File: config.mk
export PLATFORM = ihp-sg13g2
export DESIGN_NAME = cfo_sweep_ctrl_flat
export DESIGN_NICKNAME = d
export VERILOG_FILES = /design/src/rtl/cfo_sweep_ctrl_if.sv /design/src/rtl/cfo_sweep_ctrl.sv /design/src/flat_wrapper.sv
export SDC_FILE = /design/constraint.sdc
export NUM_CORES = 1
export LEC_CHECK = 0
export BUFFER_PORTS_ARGS = -buffer_cell sg13g2_buf_2
export CAP_MARGIN = 40
export CORE_MARGIN = 20
export CORE_UTILIZATION = 51
export DETAILED_ROUTE_END_ITERATION = 16
export PLACE_DENSITY = 0.73
export SLEW_MARGIN = 0
export SYNTH_ARGS = -nofsm -noshare
export SYNTH_HDL_FRONTEND = slang
export SYNTH_SLANG_ARGS = --single-unit
File: constraint.sdc
create_clock -name clk -period 2.2 [get_ports clk]
set_clock_uncertainty 0.2 [all_clocks]
set_input_delay 0.22 -clock clk [delete_from_list [all_inputs] [get_ports clk]]
set_output_delay 0.22 -clock clk [all_outputs]
set_load 0.02 [all_outputs]
File: src/rtl/cfo_sweep_ctrl_if.sv
// Configuration write port for the CFO sweep table.
// The controller takes the slave side; whoever programs the table drives the master side.
interface cfo_sweep_ctrl_if #(
    parameter int unsigned PINC_W    = 32,
    parameter int unsigned DWELL_W   = 24,
    parameter int unsigned N_ENTRIES = 8
);
    localparam int unsigned ADDR_W = $clog2(N_ENTRIES);

    logic                     cfg_we;
    logic [ADDR_W-1:0]        cfg_addr;
    logic signed [PINC_W-1:0] cfg_pinc;
    logic [DWELL_W-1:0]       cfg_dwell;

    modport master (
        output cfg_we,
        output cfg_addr,
        output cfg_pinc,
        output cfg_dwell
    );

    modport slave (
        input cfg_we,
        input cfg_addr,
        input cfg_pinc,
        input cfg_dwell
    );
endinterface

File: src/rtl/cfo_sweep_ctrl.sv
// Carrier-frequency-offset sweep controller: steps the rotator phase increment through a table.
// Build option CFO_SWEEP_RAMP_EN inserts a linear ramp of 2^RAMP_SHIFT cycles before each dwell.
module cfo_sweep_ctrl #(
    parameter int unsigned PINC_W     = 32,
    parameter int unsigned DWELL_W    = 24,
    parameter int unsigned N_ENTRIES  = 8,
    parameter int unsigned RAMP_SHIFT = 4
) (
    input  logic                           clk,
    input  logic                           reset,
    cfo_sweep_ctrl_if.slave                cfg,
    input  logic [$clog2(N_ENTRIES):0]     num_entries,
    input  logic                           loop_en,
    input  logic                           start,
    input  logic                           abort,
    output logic signed [PINC_W-1:0]       pinc_out,
    output logic                           pinc_vld,
    output logic [$clog2(N_ENTRIES)-1:0]   entry_idx,
    output logic                           busy,
    output logic                           done
);
    localparam int unsigned ADDR_W = $clog2(N_ENTRIES);
    localparam int unsigned NUM_W  = ADDR_W + 1;

    if (RAMP_SHIFT >= PINC_W) begin : g_ramp_shift_chk
        $error("RAMP_SHIFT must be smaller than PINC_W");
    end
    if ((1 << ADDR_W) != N_ENTRIES) begin : g_depth_chk
        $error("N_ENTRIES must be a power of two");
    end

    typedef struct packed {
        logic signed [PINC_W-1:0] pinc;
        logic [DWELL_W-1:0]       dwell;
    } entry_t;

`ifdef CFO_SWEEP_RAMP_EN
    typedef enum logic [1:0] {
        S_IDLE  = 2'd0,
        S_RAMP  = 2'd1,
        S_DWELL = 2'd2,
        S_DONE  = 2'd3
    } state_e;

    localparam int unsigned RC_W     = (RAMP_SHIFT > 0) ? RAMP_SHIFT : 1;
    localparam int unsigned RAMP_LEN = 1 << RAMP_SHIFT;
`else
    typedef enum logic [1:0] {
        S_IDLE  = 2'd0,
        S_DWELL = 2'd2,
        S_DONE  = 2'd3
    } state_e;
`endif

    state_e                   state_q, state_d;
    logic [ADDR_W-1:0]        idx_q, idx_d;
    logic [DWELL_W-1:0]       cnt_q, cnt_d;
    logic [NUM_W-1:0]         num_q, num_d;
    logic signed [PINC_W-1:0] pinc_q, pinc_d;
    logic                     vld_q, vld_d;
    logic                     busy_q, busy_d;
    logic                     done_q, done_d;

    entry_t                   tbl_q [N_ENTRIES];
    entry_t                   tbl_d [N_ENTRIES];

`ifdef CFO_SWEEP_RAMP_EN
    logic signed [PINC_W-1:0] target_q, target_d;
    logic signed [PINC_W-1:0] step_q, step_d;
    logic [RC_W-1:0]          rcnt_q, rcnt_d;
    logic signed [PINC_W-1:0] diff_c;
    logic signed [PINC_W-1:0] ramp_step_c;
`endif

    logic [NUM_W-1:0]         num_c;
    logic                     last_c;
    logic [ADDR_W-1:0]        nxt_idx_c;
    logic [ADDR_W-1:0]        load_idx_c;
    entry_t                   load_ent_c;
    logic                     load_c;

    // Requests beyond the table depth run the whole table.
    assign num_c      = (num_entries > NUM_W'(N_ENTRIES)) ? NUM_W'(N_ENTRIES) : num_entries;
    assign last_c     = (NUM_W'(idx_q) == (num_q - NUM_W'(1)));
    assign nxt_idx_c  = last_c ? '0 : (idx_q + ADDR_W'(1));
    assign load_idx_c = (state_q == S_IDLE) ? '0 : nxt_idx_c;
    assign load_ent_c = tbl_q[load_idx_c];

`ifdef CFO_SWEEP_RAMP_EN
    assign diff_c      = load_ent_c.pinc - pinc_q;
    assign ramp_step_c = diff_c >>> RAMP_SHIFT;
`endif

    // Table is writable only while idle so a running sweep never sees a half-updated entry.
    always_comb begin : tbl_next
        tbl_d = tbl_q;
        if (cfg.cfg_we && (state_q == S_IDLE)) begin
            tbl_d[cfg.cfg_addr] = '{pinc: cfg.cfg_pinc, dwell: cfg.cfg_dwell};
        end
    end

    always_ff @(posedge clk) begin : tbl_reg
        tbl_q <= tbl_d;
    end

    always_comb begin : fsm_next
        state_d = state_q;
        idx_d   = idx_q;
        cnt_d   = cnt_q;
        num_d   = num_q;
        pinc_d  = pinc_q;
        busy_d  = busy_q;
        vld_d   = 1'b0;
        done_d  = 1'b0;
        load_c  = 1'b0;
`ifdef CFO_SWEEP_RAMP_EN
        target_d = target_q;
        step_d   = step_q;
        rcnt_d   = rcnt_q;
`endif

        case (state_q)
            S_IDLE: begin
                if (start && !abort) begin
                    if (num_c == '0) begin
                        state_d = S_DONE;
                        done_d  = 1'b1;
                    end else begin
                        num_d  = num_c;
                        busy_d = 1'b1;
                        load_c = 1'b1;
                    end
                end
            end
`ifdef CFO_SWEEP_RAMP_EN
            S_RAMP: begin
                if (rcnt_q == '0) begin
                    state_d = S_DWELL;
                end else begin
                    vld_d  = 1'b1;
                    rcnt_d = rcnt_q - RC_W'(1);
                    // Last ramp step lands exactly on the target, dropping shift residue.
                    pinc_d = (rcnt_q == RC_W'(1)) ? target_q : (pinc_q + step_q);
                end
            end
`endif
            S_DWELL: begin
                if (cnt_q > DWELL_W'(1)) begin
                    cnt_d = cnt_q - DWELL_W'(1);
                end else if (!last_c || loop_en) begin
                    load_c = 1'b1;
                end else begin
                    state_d = S_DONE;
                    pinc_d  = '0;
                    vld_d   = 1'b1;
                    busy_d  = 1'b0;
                    done_d  = 1'b1;
                    idx_d   = '0;
                end
            end
            S_DONE: begin
                state_d = S_IDLE;
            end
            default: begin
                state_d = S_IDLE;
            end
        endcase

        // Entry load is shared by sweep start, normal advance and loop wrap.
        if (load_c) begin
            idx_d = load_idx_c;
            cnt_d = (load_ent_c.dwell == '0) ? DWELL_W'(1) : load_ent_c.dwell;
`ifdef CFO_SWEEP_RAMP_EN
            target_d = load_ent_c.pinc;
            step_d   = ramp_step_c;
            pinc_d   = pinc_q + ramp_step_c;
            rcnt_d   = RC_W'(RAMP_LEN - 1);
            vld_d    = 1'b1;
            state_d  = S_RAMP;
`else
            pinc_d  = load_ent_c.pinc;
            vld_d   = (load_ent_c.pinc != pinc_q);
            state_d = S_DWELL;
`endif
        end

        if (abort && busy_q) begin
            state_d = S_IDLE;
            pinc_d  = '0;
            vld_d   = 1'b1;
            busy_d  = 1'b0;
            done_d  = 1'b0;
            idx_d   = '0;
        end
    end

    always_ff @(posedge clk) begin : fsm_reg
        if (reset) begin
            state_q  <= S_IDLE;
            idx_q    <= '0;
            cnt_q    <= '0;
            num_q    <= '0;
            pinc_q   <= '0;
            vld_q    <= 1'b0;
            busy_q   <= 1'b0;
            done_q   <= 1'b0;
`ifdef CFO_SWEEP_RAMP_EN
            target_q <= '0;
            step_q   <= '0;
            rcnt_q   <= '0;
`endif
        end else begin
            state_q  <= state_d;
            idx_q    <= idx_d;
            cnt_q    <= cnt_d;
            num_q    <= num_d;
            pinc_q   <= pinc_d;
            vld_q    <= vld_d;
            busy_q   <= busy_d;
            done_q   <= done_d;
`ifdef CFO_SWEEP_RAMP_EN
            target_q <= target_d;
            step_q   <= step_d;
            rcnt_q   <= rcnt_d;
`endif
        end
    end

    assign pinc_out  = pinc_q;
    assign pinc_vld  = vld_q;
    assign entry_idx = idx_q;
    assign busy      = busy_q;
    assign done      = done_q;

endmodule

File: src/flat_wrapper.sv
// flat-port wrapper written by rule: the top's interface ports become plain ports
module cfo_sweep_ctrl_flat 
#(
    parameter int unsigned PINC_W     = 32,
    parameter int unsigned DWELL_W    = 24,
    parameter int unsigned N_ENTRIES  = 8,
    parameter int unsigned RAMP_SHIFT = 4
)
  (clk, reset, num_entries, loop_en, start, abort, pinc_out, pinc_vld, entry_idx, busy, done, cfg_cfg_we, cfg_cfg_addr, cfg_cfg_pinc, cfg_cfg_dwell);
  cfo_sweep_ctrl_if #(.PINC_W(PINC_W), .DWELL_W(DWELL_W), .N_ENTRIES(N_ENTRIES)) cfg_i ();
  input  logic clk;
  input  logic reset;
  input  logic [$clog2(N_ENTRIES):0] num_entries;
  input  logic loop_en;
  input  logic start;
  input  logic abort;
  output logic signed [PINC_W-1:0] pinc_out;
  output logic pinc_vld;
  output logic [$clog2(N_ENTRIES)-1:0] entry_idx;
  output logic busy;
  output logic done;
  input wire logic [$bits(cfg_i.cfg_we)-1:0] cfg_cfg_we;
  input wire logic [$bits(cfg_i.cfg_addr)-1:0] cfg_cfg_addr;
  input wire logic [$bits(cfg_i.cfg_pinc)-1:0] cfg_cfg_pinc;
  input wire logic [$bits(cfg_i.cfg_dwell)-1:0] cfg_cfg_dwell;
  assign cfg_i.cfg_we = cfg_cfg_we;
  assign cfg_i.cfg_addr = cfg_cfg_addr;
  assign cfg_i.cfg_pinc = cfg_cfg_pinc;
  assign cfg_i.cfg_dwell = cfg_cfg_dwell;
  cfo_sweep_ctrl #(.PINC_W(PINC_W), .DWELL_W(DWELL_W), .N_ENTRIES(N_ENTRIES), .RAMP_SHIFT(RAMP_SHIFT)) u_core (.clk(clk), .reset(reset), .cfg(cfg_i), .num_entries(num_entries), .loop_en(loop_en), .start(start), .abort(abort), .pinc_out(pinc_out), .pinc_vld(pinc_vld), .entry_idx(entry_idx), .busy(busy), .done(done));
endmodule
==> results_tabular.tex, run 1 <==
\begin{tabular}{lr}
\hline
Metric & Value \\
\hline
\multicolumn{2}{l}{\textbf{Run status}} \\
Result of the run & finished with violations \\
Violated checks & max-fanout violations, negative setup slack \\
\multicolumn{2}{l}{\textbf{Yosys}} \\
Largest cells by area after synthesis & sg13g2\_dfrbpq\_1 (54\%), sg13g2\_mux2\_1 (18\%), sg13g2\_o21ai\_1 (3.0\%) \\
Largest area contributor in the netlist & sg13g2\_dfrbpq\_1 \\
List of most frequent post-synthesis cells & sg13g2\_dfrbpq\_1 (516), sg13g2\_mux2\_1 (457), sg13g2\_o21ai\_1 (157) \\
Main flop type after synthesis & sg13g2\_dfrbpq\_1 \\
Netlist area before placement & 0.04723 mm\^{}2 \\
Post-synth cell types & 38 \\
Area share of the largest cell type after synthesis & 53.53\% \\
Number of synthesized register bits & 516 \\
Most frequent cell after synthesis & sg13g2\_dfrbpq\_1 \\
Number of warnings issued by yosys & 1 \\
Sequential-to-total area share from yosys stat & 53.53\% \\
Syn Area/Cell & 20.16 um\^{}2 \\
Synthesized netlist cell count & 2343 \\
\multicolumn{2}{l}{\textbf{Drt}} \\
Detail Route Antenna Nets & 0 \\
Metal4 wire length & 5367 um \\
Post-detailed-route via-to-cell ratio & 6.210 \\
Detail Route Metal3 WL & 53050 um \\
Detailed router's first-iteration violation count & 1515 \\
DRC violation count after routing & 0 \\
Vias & 21200 \\
Detailed Route WL & 114100 um \\
Routed length per instance & 33.42 um \\
Routed length on Metal2 & 55310 um \\
Iteration count of the initial detailed-routing pass & 5 \\
\multicolumn{2}{l}{\textbf{Clock tree}} \\
Clock tree from TritonCTS & done \\
\# clock sinks & 516 \\
Max H-tree Level & 4 \\
CTS Buffer Depth & 3 \\
Post-CTS clock slew at the launch and capture registers of the worst setup and hold paths & 0.02 ns \\
Clock insertion delay at the later pin of the skew report & 0.33 ns \\
Clock root buffer master & sg13g2\_buf\_16 \\
Number of CTS-inserted buffers & 82 \\
\multicolumn{2}{l}{\textbf{Critical path}} \\
Endpoint required time on the critical path & 2.20 ns \\
Worst setup EP type & register \\
Highest net fanout along the worst path & 5 \\
Crit path arrival time & 2.57 ns \\
FF-to-FF setup slack & -0.37 ns \\
Element type at the critical path start & register \\
Setup Crit Path Kind & reg2reg \\
\multicolumn{2}{l}{\textbf{Die}} \\
Area of the die & 0.1185 mm\^{}2 \\
Count of boundary I/O pins & 107 \\
Die boundary width & 344.3 um \\
Number of placement rows & 79 \\
Initial cell density of the core & 52.05\% \\
Core footprint & 0.09073 mm\^{}2 \\
Number of well-tap cells placed & 0 \\
Chip height & 344.3 um \\
\multicolumn{2}{l}{\textbf{Layout}} \\
Area grow syn2layout & 29.78\% \\
Post-route standard cell area excluding fillers & 0.06129 mm\^{}2 \\
Final antenna diode count & 0 \\
Layout cell share with drive strength beyond 1 & 16.70\% \\
Count of non-filler cells in the finished layout & 3413 \\
Final core utilization & 67.55\% \\
Fin nets & 3468 \\
\multicolumn{2}{l}{\textbf{Power and ir drop}} \\
Switching Fraction & 19.11\% \\
Relative contribution of sequential cells to total power & 54.9\% \\
Combinational power share & 13.2\% \\
Power per standard cell area & 481.5 mW/mm\^{}2 \\
Cell internal power dissipation & 0.02387 W \\
Clock power share & 31.9\% \\
Leakage power summed over all cells & 2365 nW \\
Worst IR drop on VDD & 11.82 mV \\
Net switching power & 0.005640 W \\
\multicolumn{2}{l}{\textbf{Place}} \\
Number of placed cells counting well taps & 3173 \\
Number of buffers inserted by port buffering & 106 \\
Final weighted congestion in routability-driven placement & 0.4955 \\
Post-Place Cell Area & 0.05369 mm\^{}2 \\
Place WS & -0.4976 ns \\
Final HPWL from detailed placement & 85810 um \\
\multicolumn{2}{l}{\textbf{STA}} \\
Slew HR & 84.36\% \\
Final worst-path cycle share & 116.8\% \\
Count of final hold-check violations & 0 \\
Max-fanout violation count & 1 \\
Final setup violation count & 31 \\
Fmax & 389.3 MHz \\
Final min period & 2.569 ns \\
Transition at the pin with the smallest max-transition slack & 0.3922 ns \\
Final hold slack & 0.06514 ns \\
Setup repair after global routing missed its margin & true \\
Final worst setup slack & -0.3687 ns \\
Max-slew violations & 0 \\
\multicolumn{2}{l}{\textbf{Global route}} \\
First-pass GRT wire length & 165900 um \\
Grt total ovfl & 0 \\
Total GRT Usage & 12.23\% \\
Maximum number of pins on one net before global-route repair & 17 \\
Via count of the first global-routing pass & 21440 \\
Number of antenna violations at the first check in global routing & 0 \\
\multicolumn{2}{l}{\textbf{Flow run}} \\
Max-cap check violation count & 0 \\
\multicolumn{2}{l}{\textbf{Hold path}} \\
Tightest Hold Check Type & in2reg \\
\hline
\end{tabular}
## path summary, 6_finish.rpt
kind / startpoint / endpoint / cells past startpoint
setup / recovery: u_core.num_q[1] / u_core.cnt_q[0] / 18
setup reg to reg: u_core.num_q[1] / u_core.cnt_q[0] / 18
hold / removal: cfg_cfg_addr[2] / u_core.tbl_q[320] / 5
hold reg to reg: u_core.tbl_q[270] / u_core.tbl_q[270] / 2
## sequential cells by signal, summed over array words and instances, names as in the netlist
register / flops
u_core.busy: 1
u_core.cnt_q: 24
u_core.done: 1
u_core.entry_idx: 3
u_core.num_q: 4
u_core.pinc_out: 32
u_core.pinc_vld: 1
u_core.state_q: 2
u_core.tbl_q: 448
## per-layer routing
metal | vias to the layer above | track usage [%] | share of wire, %
Metal2 | 10040 | 28.33 | 48
Metal3 | 819 | 20.89 | 47
Metal5 | - | 0 | 0.30
Metal4 | 32 | 0.4111 | 4.7
Metal1 | 10310 | - | -
## placed cells by master (no fill, tap or decap), types with 5 or more instances in the layout
cell                  instances
sg13g2_and2_1                16
sg13g2_tiehi                516
sg13g2_buf_8                 87
sg13g2_or3_1                 16
sg13g2_a21oi_2               15
sg13g2_a21oi_1               63
sg13g2_buf_4                 36
sg13g2_o21ai_1              157
sg13g2_inv_1                 60
sg13g2_xnor2_1               22
sg13g2_nand2b_2               5
sg13g2_a22oi_1               87
sg13g2_nor2_1               126
sg13g2_nor2b_1               10
sg13g2_nand2b_1              57
sg13g2_or2_1                 18
sg13g2_nand2_2                9
sg13g2_dfrbpq_1             514
sg13g2_or4_1                 14
sg13g2_xor2_1                20
sg13g2_nor3_1                41
sg13g2_a21o_1                23
sg13g2_and3_1                10
sg13g2_buf_2                241
sg13g2_nor4_1                12
sg13g2_mux2_1               456
sg13g2_nand2_1               81
sg13g2_nor4_2                14
sg13g2_buf_16               110
sg13g2_nand3_1               51
sg13g2_a221oi_1              60
sg13g2_nand4_1               27
sg13g2_buf_1                278
sg13g2_nor3_2                13
sg13g2_nand3b_1              37
sg13g2_nor2_2                31
sg13g2_dlygate4sd3_1         68
## critical path, stage by stage, from the launching register on
cell	delay, ns
sg13g2_dfrbpq_2	0.20
sg13g2_buf_1	0.08
sg13g2_o21ai_1	0.10
sg13g2_nand3b_1	0.13
sg13g2_buf_1	0.10
sg13g2_a221oi_1	0.16
sg13g2_buf_4	0.17
sg13g2_buf_8	0.09
sg13g2_buf_8	0.07
sg13g2_buf_8	0.06
sg13g2_buf_1	0.07
sg13g2_nor2_2	0.09
sg13g2_buf_1	0.10
sg13g2_nor2_1	0.07
sg13g2_or4_1	0.20
sg13g2_nand4_1	0.18
sg13g2_nor4_2	0.15
sg13g2_nand4_1	0.12
sg13g2_o21ai_1	0.10
## power by group through the flow
stage	logic (W)	registers, W	clock network [W]
CTS	0.00366	0.0162	0.00939
global placement	0.00338	0.0162	0
floorplan	0.00242	0.0159	0
global route	0.00419	0.0163	0.00974
detailed placement	0.00346	0.0163	0
finish	0.00390	0.0162	0.00941
## what timing repair did
action / 4_1_cts / 5_1_grt
hold endpoints to repair: 456 / 0
pin swaps: 36 / 92
gates resized for setup: 65 / 170
setup buffers: 33 / 83
hold buffers: 68 / 0
setup endpoints to repair: 60 / 119
## layout make-up
type                    instances  area, um^2
clock buffers                  97        4400
clock inverters                 1       10.89
fillers                      4002       29440
inverters                      62       341.1
multi-input cells            1498       19030
flip-flops and latches        516       25280
tie cells                     516        3745
repair buffers                723        8479
## through the flow
stage	power (W)	TNS, ns
after global routing	0.03027	-8.418
after detailed placement	0.01972	-15.72
after CTS	0.02922	-7.093
after global placement	0.01955	-8.854
final	0.02951	-4.850
after floorplan	0.01836	0
## logic make-up after synthesis
| kind of cell | synth area share, % |
|---|---|
| other | 0.01537 |
| flip-flops | 53.53 |
| AND/OR/NAND/NOR | 11.60 |
| XOR/XNOR | 1.291 |
| multiplexers | 17.64 |
| buffers and inverters | 6.950 |
| AO/OA/AOI/OAI | 8.976 |
Power figures use the tool's default switching activity.
==> run 2: changes to the inputs <==
- CORE_ASPECT_RATIO: default -> 0.5
==> results_tabular.tex, run 2 (synthesis gave the netlist of run 1 again) <==
\begin{tabular}{lr}
\hline
Metric & Value \\
\hline
\multicolumn{2}{l}{\textbf{Place}} \\
Final HPWL from detailed placement & 83120 um (-3.1\%) \\
Final weighted congestion in routability-driven placement & 0.5016 (+1.2\%) \\
Number of buffers inserted by port buffering & 106 (unchanged) \\
\multicolumn{2}{l}{\textbf{Critical path}} \\
Startpoint of the most critical register-to-register path & u\_core.entry\_idx[1] \\
Capture point of the worst path & u\_core.pinc\_vld \\
Highest net fanout along the worst path & 5 (unchanged) \\
Number of cells traversed by the worst register-to-register path & 14 (-4) \\
Endpoint required time on the critical path & 2.20 ns (about the same) \\
Crit path arrival time & 2.47 ns (-0.10 ns) \\
Setup Crit Path Kind & reg2reg \\
Worst setup EP type & register \\
FF-to-FF setup slack & -0.28 ns (+0.09 ns) \\
Worst reg2reg path endpoint & u\_core.pinc\_vld \\
Element type at the critical path start & register \\
Critical path origin & u\_core.entry\_idx[1] \\
\multicolumn{2}{l}{\textbf{Die}} \\
Area of the die & 0.1200 mm\^{}2 (+1.2\%) \\
Number of placement rows & 56 (-29\%) \\
Chip height & 255.2 um (-26\%) \\
Initial cell density of the core & 51.88\% (-0.18 points) \\
Die boundary width & 470.4 um (+37\%) \\
Count of boundary I/O pins & 107 (unchanged) \\
Core footprint & 0.09104 mm\^{}2 (+0.34\%) \\
Number of well-tap cells placed & 0 (unchanged) \\
\multicolumn{2}{l}{\textbf{Power and ir drop}} \\
Cell internal power dissipation & 0.02375 W (-0.50\%) \\
Switching Fraction & 19.02\% (-0.087 points) \\
Worst IR drop on VDD & 17.62 mV (+49\%) \\
Combinational power share & 12.4\% (-0.8 points) \\
Relative contribution of sequential cells to total power & 55.3\% (+0.4 points) \\
Leakage power summed over all cells & 2411 nW (+1.9\%) \\
Clock power share & 32.4\% (+0.5 points) \\
Post-layout power & 0.02934 W (-0.61\%) \\
Power per standard cell area & 485.4 mW/mm\^{}2 (+0.79\%) \\
Net switching power & 0.005580 W (-1.1\%) \\
\multicolumn{2}{l}{\textbf{STA}} \\
Slew HR & 84.64\% (+0.28 points) \\
Count of final hold-check violations & 0 (unchanged) \\
Final min period & 2.479 ns (-0.08925 ns) \\
Max-fanout violation count & 1 (unchanged) \\
Final worst setup slack & -0.2794 ns (+0.08925 ns) \\
Final worst-path cycle share & 112.7\% (-4.1 points) \\
Fmax & 403.3 MHz (+3.6\%) \\
Final setup violation count & 6 (-81\%) \\
Transition at the pin with the smallest max-transition slack & 0.3852 ns (-0.007013 ns) \\
Setup repair after global routing missed its margin & true \\
Max-slew violations & 0 (unchanged) \\
\multicolumn{2}{l}{\textbf{Global route}} \\
Maximum number of pins on one net before global-route repair & 17 (unchanged) \\
Number of antenna violations at the first check in global routing & 0 (unchanged) \\
Total GRT Usage & 11.70\% (-0.53 points) \\
First-pass GRT wire length & 163000 um (-1.8\%) \\
Via count of the first global-routing pass & 21160 (-1.3\%) \\
Grt total ovfl & 0 (unchanged) \\
\multicolumn{2}{l}{\textbf{Drt}} \\
Post-detailed-route via-to-cell ratio & 6.126 (-1.4\%) \\
Detailed router's first-iteration violation count & 1417 (-6.5\%) \\
Routed length on Metal2 & 55170 um (-0.24\%) \\
Detail Route Metal3 WL & 49930 um (-5.9\%) \\
DRC violation count after routing & 0 (unchanged) \\
Metal4 wire length & 5431 um (+1.2\%) \\
Detailed Route WL & 110600 um (-3.0\%) \\
Vias & 20660 (-2.5\%) \\
Routed length per instance & 32.80 um (-1.8\%) \\
Detail Route Antenna Nets & 0 (unchanged) \\
Highest signal layer in the routed design & Metal5 \\
Iteration count of the initial detailed-routing pass & 7 (+2) \\
\multicolumn{2}{l}{\textbf{Layout}} \\
Layout cell share with drive strength beyond 1 & 15.30\% (-1.4 points) \\
Largest register by flop count & u\_core.tbl\_q \\
Final antenna diode count & 0 (unchanged) \\
Fin nets & 3427 (-1.2\%) \\
Number of fill cells in the layout & 4102 (+2.5\%) \\
Flip-flop count of the largest register after layout & 448 (unchanged) \\
Most common cell after layout, fill and taps aside & sg13g2\_tiehi \\
Area grow syn2layout & 27.98\% \\
Final core utilization & 66.39\% (-1.2 points) \\
Commonest cells after routing, fill and taps aside & sg13g2\_tiehi (516), sg13g2\_dfrbpq\_1 (511), sg13g2\_mux2\_1 (457), sg13g2\_buf\_1 (269), sg13g2\_buf\_2 (233) \\
\multicolumn{2}{l}{\textbf{Clock tree}} \\
\# clock sinks & 516 (unchanged) \\
CTS Buffer Depth & 3 (unchanged) \\
Number of CTS-inserted buffers & 82 (unchanged) \\
Max H-tree Level & 4 (unchanged) \\
Clock root buffer master & sg13g2\_buf\_16 \\
Clock insertion delay at the later pin of the skew report & 0.33 ns (about the same) \\
Clock tree from TritonCTS & done \\
Post-CTS clock slew at the launch and capture registers of the worst setup and hold paths & 0.03 ns (about the same) \\
\multicolumn{2}{l}{\textbf{Run status}} \\
Result of the run & finished with violations \\
Violated checks & max-fanout violations, negative setup slack \\
\multicolumn{2}{l}{\textbf{Flow run}} \\
Max-cap check violation count & 0 (unchanged) \\
\multicolumn{2}{l}{\textbf{Hold path}} \\
Tightest Hold Check Type & in2reg \\
\hline
\end{tabular}
## run 2: changes by cell type in the layout (fill, tap and decap cells not counted), sizes merged
cell         before  now
buf             752  713
dlygate4sd3      68   66
## run 2: final cells by class
cell class / count / area, um^2 / area share (%)
clock buffer: 97 / 4400 / 7.280
clock inverter: 1 / 10.89 / 0.01801
multi-input combinational: 1498 / 18910 / 31.28
sequential: 516 / 25290 / 41.84
timing repair buffer: 682 / 7749 / 12.82
tie: 516 / 3745 / 6.196
inverter: 62 / 341.1 / 0.5644
## run 2: metal layers
| metal | global-route usage [%] | up-vias |
|---|---|---|
| Metal1 | - | 10210 |
| Metal4 | 0.3157 | 6 |
| Metal5 | 0 | - |
| Metal3 | 19.30 | 788 |
| Metal2 | 28.09 | 9655 |
## run 2: power by group through the flow
| stage | clock network, W | registers [W] | logic [W] |
|---|---|---|---|
| 3_5_place_dp | 0 | 0.0163 | 0.00339 |
| 6_report | 0.00949 | 0.0162 | 0.00363 |
| 4_1_cts | 0.00947 | 0.0162 | 0.00353 |
| 2_1_floorplan | 0 | 0.0159 | 0.00242 |
| 3_3_place_gp | 0 | 0.0162 | 0.00331 |
| 5_1_grt | 0.00981 | 0.0164 | 0.00393 |
## run 2: timing repair
action,4_1_cts,5_1_grt
resized for setup,47,68
pin swaps,28,46
setup buffers,13,29
hold endpoints to repair,458,0
hold buffers,66,0
setup endpoints to repair,24,86
## run 2: per-stage QoR
stage / setup TNS [ns] / instance area (um^2) / hold slack (ns) / worst slack, ns / cells
detailed placement: -2.505 / 53980 / 0.09405 / -0.3737 / 3174
floorplan: 0 / 50960 / 0.07762 / 0.03049 / 2858
CTS: -0.4519 / 59890 / 0.03822 / -0.1772 / 3350
global placement: -1.474 / 53970 / 0.09110 / -0.2702 / 3173
global route: -1.871 / 60440 / 0.04732 / -0.3066 / 3372
finish: -0.5755 / 60440 / 0.09302 / -0.2794 / 3372
## run 2: worst min path at each step
stage                      startpoint  slack, ns  depth (start not counted)           endpoint
floorplan           u_core.tbl_q[320]       0.08                          2  u_core.tbl_q[320]
CTS                   cfg_cfg_addr[2]       0.04                          4  u_core.tbl_q[252]
global route          cfg_cfg_addr[2]       0.05                          4  u_core.tbl_q[252]
global placement    u_core.tbl_q[270]       0.09                          2  u_core.tbl_q[270]
finish                cfg_cfg_addr[2]       0.09                          4  u_core.tbl_q[248]
detailed placement  u_core.tbl_q[320]       0.09                          2  u_core.tbl_q[320]
## run 2: worst max-delay path: stages (launching register included)
cell	delay [ns]
sg13g2_dfrbpq_2	0.20
sg13g2_buf_8	0.08
sg13g2_buf_4	0.09
sg13g2_xnor2_1	0.13
sg13g2_or2_2	0.20
sg13g2_buf_1	0.16
sg13g2_nand4_1	0.09
sg13g2_nand2b_1	0.08
sg13g2_a221oi_1	0.33
sg13g2_buf_2	0.17
sg13g2_xor2_1	0.07
sg13g2_nor4_2	0.17
sg13g2_nand3_1	0.13
sg13g2_nor4_2	0.15
sg13g2_a221oi_1	0.09
==> run 3: changes to the inputs <==
- PLACE_DENSITY: 0.73 -> 0.83
==> results_tabular.tex, run 3 (synthesis gave the netlist of run 1 again) <==
\begin{tabular}{lr}
\hline
Metric & Value \\
\hline
\multicolumn{2}{l}{\textbf{Run status}} \\
Violated checks & max-fanout violations, negative setup slack \\
Result of the run & finished with violations \\
\multicolumn{2}{l}{\textbf{Die}} \\
Core footprint & 0.09104 mm\^{}2 (unchanged) \\
Number of well-tap cells placed & 0 (unchanged) \\
Area of the die & 0.1200 mm\^{}2 (unchanged) \\
Initial cell density of the core & 51.88\% (unchanged) \\
Die boundary width & 470.4 um (unchanged) \\
Chip height & 255.2 um (unchanged) \\
Count of boundary I/O pins & 107 (unchanged) \\
Number of placement rows & 56 (unchanged) \\
\multicolumn{2}{l}{\textbf{Layout}} \\
Fin nets & 3470 (+1.3\%) \\
Post-route standard cell area excluding fillers & 0.06110 mm\^{}2 (+1.1\%) \\
Flip-flop count of the largest register after layout & 448 (unchanged) \\
Area grow syn2layout & 29.37\% \\
Final antenna diode count & 0 (unchanged) \\
Layout cell share with drive strength beyond 1 & 16.05\% (+0.74 points) \\
Most common cell after layout, fill and taps aside & sg13g2\_tiehi \\
Largest register by flop count & u\_core.tbl\_q \\
Count of non-filler cells in the finished layout & 3415 (+1.3\%) \\
Commonest cells after routing, fill and taps aside & sg13g2\_tiehi (516), sg13g2\_dfrbpq\_1 (511), sg13g2\_mux2\_1 (457), sg13g2\_buf\_1 (307), sg13g2\_buf\_2 (218) \\
\multicolumn{2}{l}{\textbf{Critical path}} \\
Worst reg2reg path endpoint & u\_core.pinc\_vld \\
Number of cells traversed by the worst register-to-register path & 14 (unchanged) \\
FF-to-FF setup slack & -0.40 ns (-0.12 ns) \\
Worst setup EP type & register \\
Critical path cell sequence & xnor2\_1, buf\_2, nand2\_2, a221oi\_1, buf\_2, buf\_8, buf\_2, or4\_1, o21ai\_1, a221oi\_1, xnor2\_1, nand4\_1, nor4\_2, a221oi\_1 \\
Slowest cell on the critical path & sg13g2\_a221oi\_1 \\
Setup Crit Path Kind & reg2reg \\
Longest individual stage delay on the worst path & 0.25 ns (-0.08 ns) \\
Startpoint of the most critical register-to-register path & u\_core.num\_q[1] \\
Crit path arrival time & 2.59 ns (+0.12 ns) \\
Highest net fanout along the worst path & 7 (+2) \\
Endpoint required time on the critical path & 2.19 ns (about the same) \\
Element type at the critical path start & register \\
\multicolumn{2}{l}{\textbf{STA}} \\
Final worst setup slack & -0.4040 ns (-0.1246 ns) \\
Final worst-path cycle share & 118.4\% (+5.7 points) \\
Max-fanout violation count & 1 (unchanged) \\
Final min period & 2.604 ns (+0.1246 ns) \\
Max-slew violations & 0 (unchanged) \\
Final setup violation count & 39 (+33) \\
Fin Setup TNS & -4.774 ns (-4.198 ns) \\
Setup repair after global routing missed its margin & true \\
Transition at the pin with the smallest max-transition slack & 0.3818 ns (-0.003369 ns) \\
Fmax & 384.0 MHz (-4.8\%) \\
Count of final hold-check violations & 0 (unchanged) \\
Slew HR & 84.77\% (+0.13 points) \\
\multicolumn{2}{l}{\textbf{Drt}} \\
Detailed Route WL & 124200 um (+12\%) \\
Detail Route Antenna Nets & 0 (unchanged) \\
Post-detailed-route via-to-cell ratio & 6.694 (+9.3\%) \\
Routed length per instance & 36.37 um (+11\%) \\
Vias & 22860 (+11\%) \\
Iteration count of the initial detailed-routing pass & 5 (-2) \\
Detailed router's first-iteration violation count & 2189 (+54\%) \\
DRC violation count after routing & 0 (unchanged) \\
\multicolumn{2}{l}{\textbf{Global route}} \\
Maximum number of pins on one net before global-route repair & 17 (unchanged) \\
First-pass GRT wire length & 177100 um (+8.6\%) \\
Total GRT Usage & 12.67\% (+0.97 points) \\
Metal2 usage in global routing & 31.21\% (+3.1 points) \\
Via count of the first global-routing pass & 22240 (+5.1\%) \\
Metal4 Use GR & 1.575\% (+1.3 points) \\
Metal3 GRT Util & 19.28\% (-0.019 points) \\
Number of antenna violations at the first check in global routing & 0 (unchanged) \\
Grt total ovfl & 0 (unchanged) \\
Busiest metal layer after global routing & Metal2 \\
\multicolumn{2}{l}{\textbf{Hold path}} \\
Tightest Hold Check Type & in2reg \\
Hold-critical path endpoint & u\_core.cnt\_q[1] \\
Hold Crit Depth & 3 (-1) \\
Startpoint of the most critical hold path & reset \\
\multicolumn{2}{l}{\textbf{Power and ir drop}} \\
Leakage power summed over all cells & 2463 nW (+2.2\%) \\
Power per standard cell area & 485.8 mW/mm\^{}2 (about the same) \\
Worst IR drop on VDD & 8.299 mV (-53\%) \\
\multicolumn{2}{l}{\textbf{Clock tree}} \\
Post-CTS clock slew at the launch and capture registers of the worst setup and hold paths & 0.03 ns (about the same) \\
Clock insertion delay at the later pin of the skew report & 0.33 ns (about the same) \\
Clock root buffer master & sg13g2\_buf\_16 \\
Max H-tree Level & 4 (unchanged) \\
CTS Buffer Depth & 3 (unchanged) \\
Clock tree from TritonCTS & done \\
\# clock sinks & 516 (unchanged) \\
Number of CTS-inserted buffers & 82 (unchanged) \\
\multicolumn{2}{l}{\textbf{Place}} \\
Post-Place Cell Area & 0.05421 mm\^{}2 (+0.43\%) \\
Number of buffers inserted by port buffering & 106 (unchanged) \\
Final weighted congestion in routability-driven placement & 0.5026 (+0.20\%) \\
Final HPWL from detailed placement & 85400 um (+2.7\%) \\
Place WS & -0.3473 ns (+0.02634 ns) \\
Number of placed cells counting well taps & 3196 (+0.69\%) \\
\multicolumn{2}{l}{\textbf{Flow run}} \\
Max-cap check violation count & 0 (unchanged) \\
\hline
\end{tabular}
run 3: changes by cell type in the layout (fill, tap and decap cells not counted), sizes merged:
cell / change
buf: +43
run 3: what timing repair did:
action                                  4_1_cts  5_1_grt
endpoints found under the hold margin       455        0
setup buffers                                34       31
resized for setup                            47      117
endpoints found under the setup margin       53       60
pin swaps                                    44       59
hold buffers                                 66        0
cloned                                        0        0
run 3: worst max path at each step:
| stage | cells past startpoint | startpoint | end | slack, ns |
|---|---|---|---|---|
| 6_report | 14 | u_core.num_q[1] | u_core.pinc_vld | -0.40 |
| 5_1_grt | 16 | u_core.num_q[0] | u_core.pinc_vld | -0.52 |
| 4_1_cts | 13 | u_core.num_q[1] | u_core.pinc_vld | -0.15 |
| 3_5_place_dp | 14 | u_core.entry_idx[1] | u_core.cnt_q[0] | -0.35 |
| 3_3_place_gp | 14 | u_core.entry_idx[1] | u_core.cnt_q[0] | -0.30 |
| 2_1_floorplan | 14 | u_core.entry_idx[1] | u_core.pinc_vld | 0.03 |
run 3: worst max-delay path: cells and delay by family (launching register included):
family	cells	cell delay [ns]
compound gates	4	0.59
xor+xnor	2	0.36
buf+inv	4	0.51
flops	1	0.23
simple gates	4	0.58
run 3: routing by layer:
metal   vias to the layer above  wire length, um
Metal5                        -              480
Metal4                       55            13430
Metal3                     1695            51590
Metal2                    10800            58700
Metal1                    10310                -
run 3: where the power goes:
group          switching, W  total (W)  internal [W]
clock               0.00312    0.00952       0.00640
combinational       0.00183    0.00387       0.00204
sequential         0.000911     0.0163        0.0154
total               0.00586     0.0297        0.0238
run 3: cell type report:
class,instances,area (um^2)
inverter,62,342.9
sequential,516,25290
tie,516,3745
multi-input combinational,1498,19000
clock buffer,97,4400
clock inverter,1,10.89
timing repair buffer,725,8312
fill,3630,29940
run 3: per-stage QoR:
step | hold slack (ns) | util, % | total power, W
floorplan | 0.07762 | - | 0.01836
global placement | 0.08938 | 59.54 | 0.01952
detailed placement | 0.09662 | 59.54 | 0.01971
CTS | 0.03116 | 66.11 | 0.02925
global route | 0.04093 | 67.11 | 0.03033
finish | 0.06303 | 67.11 | 0.02968
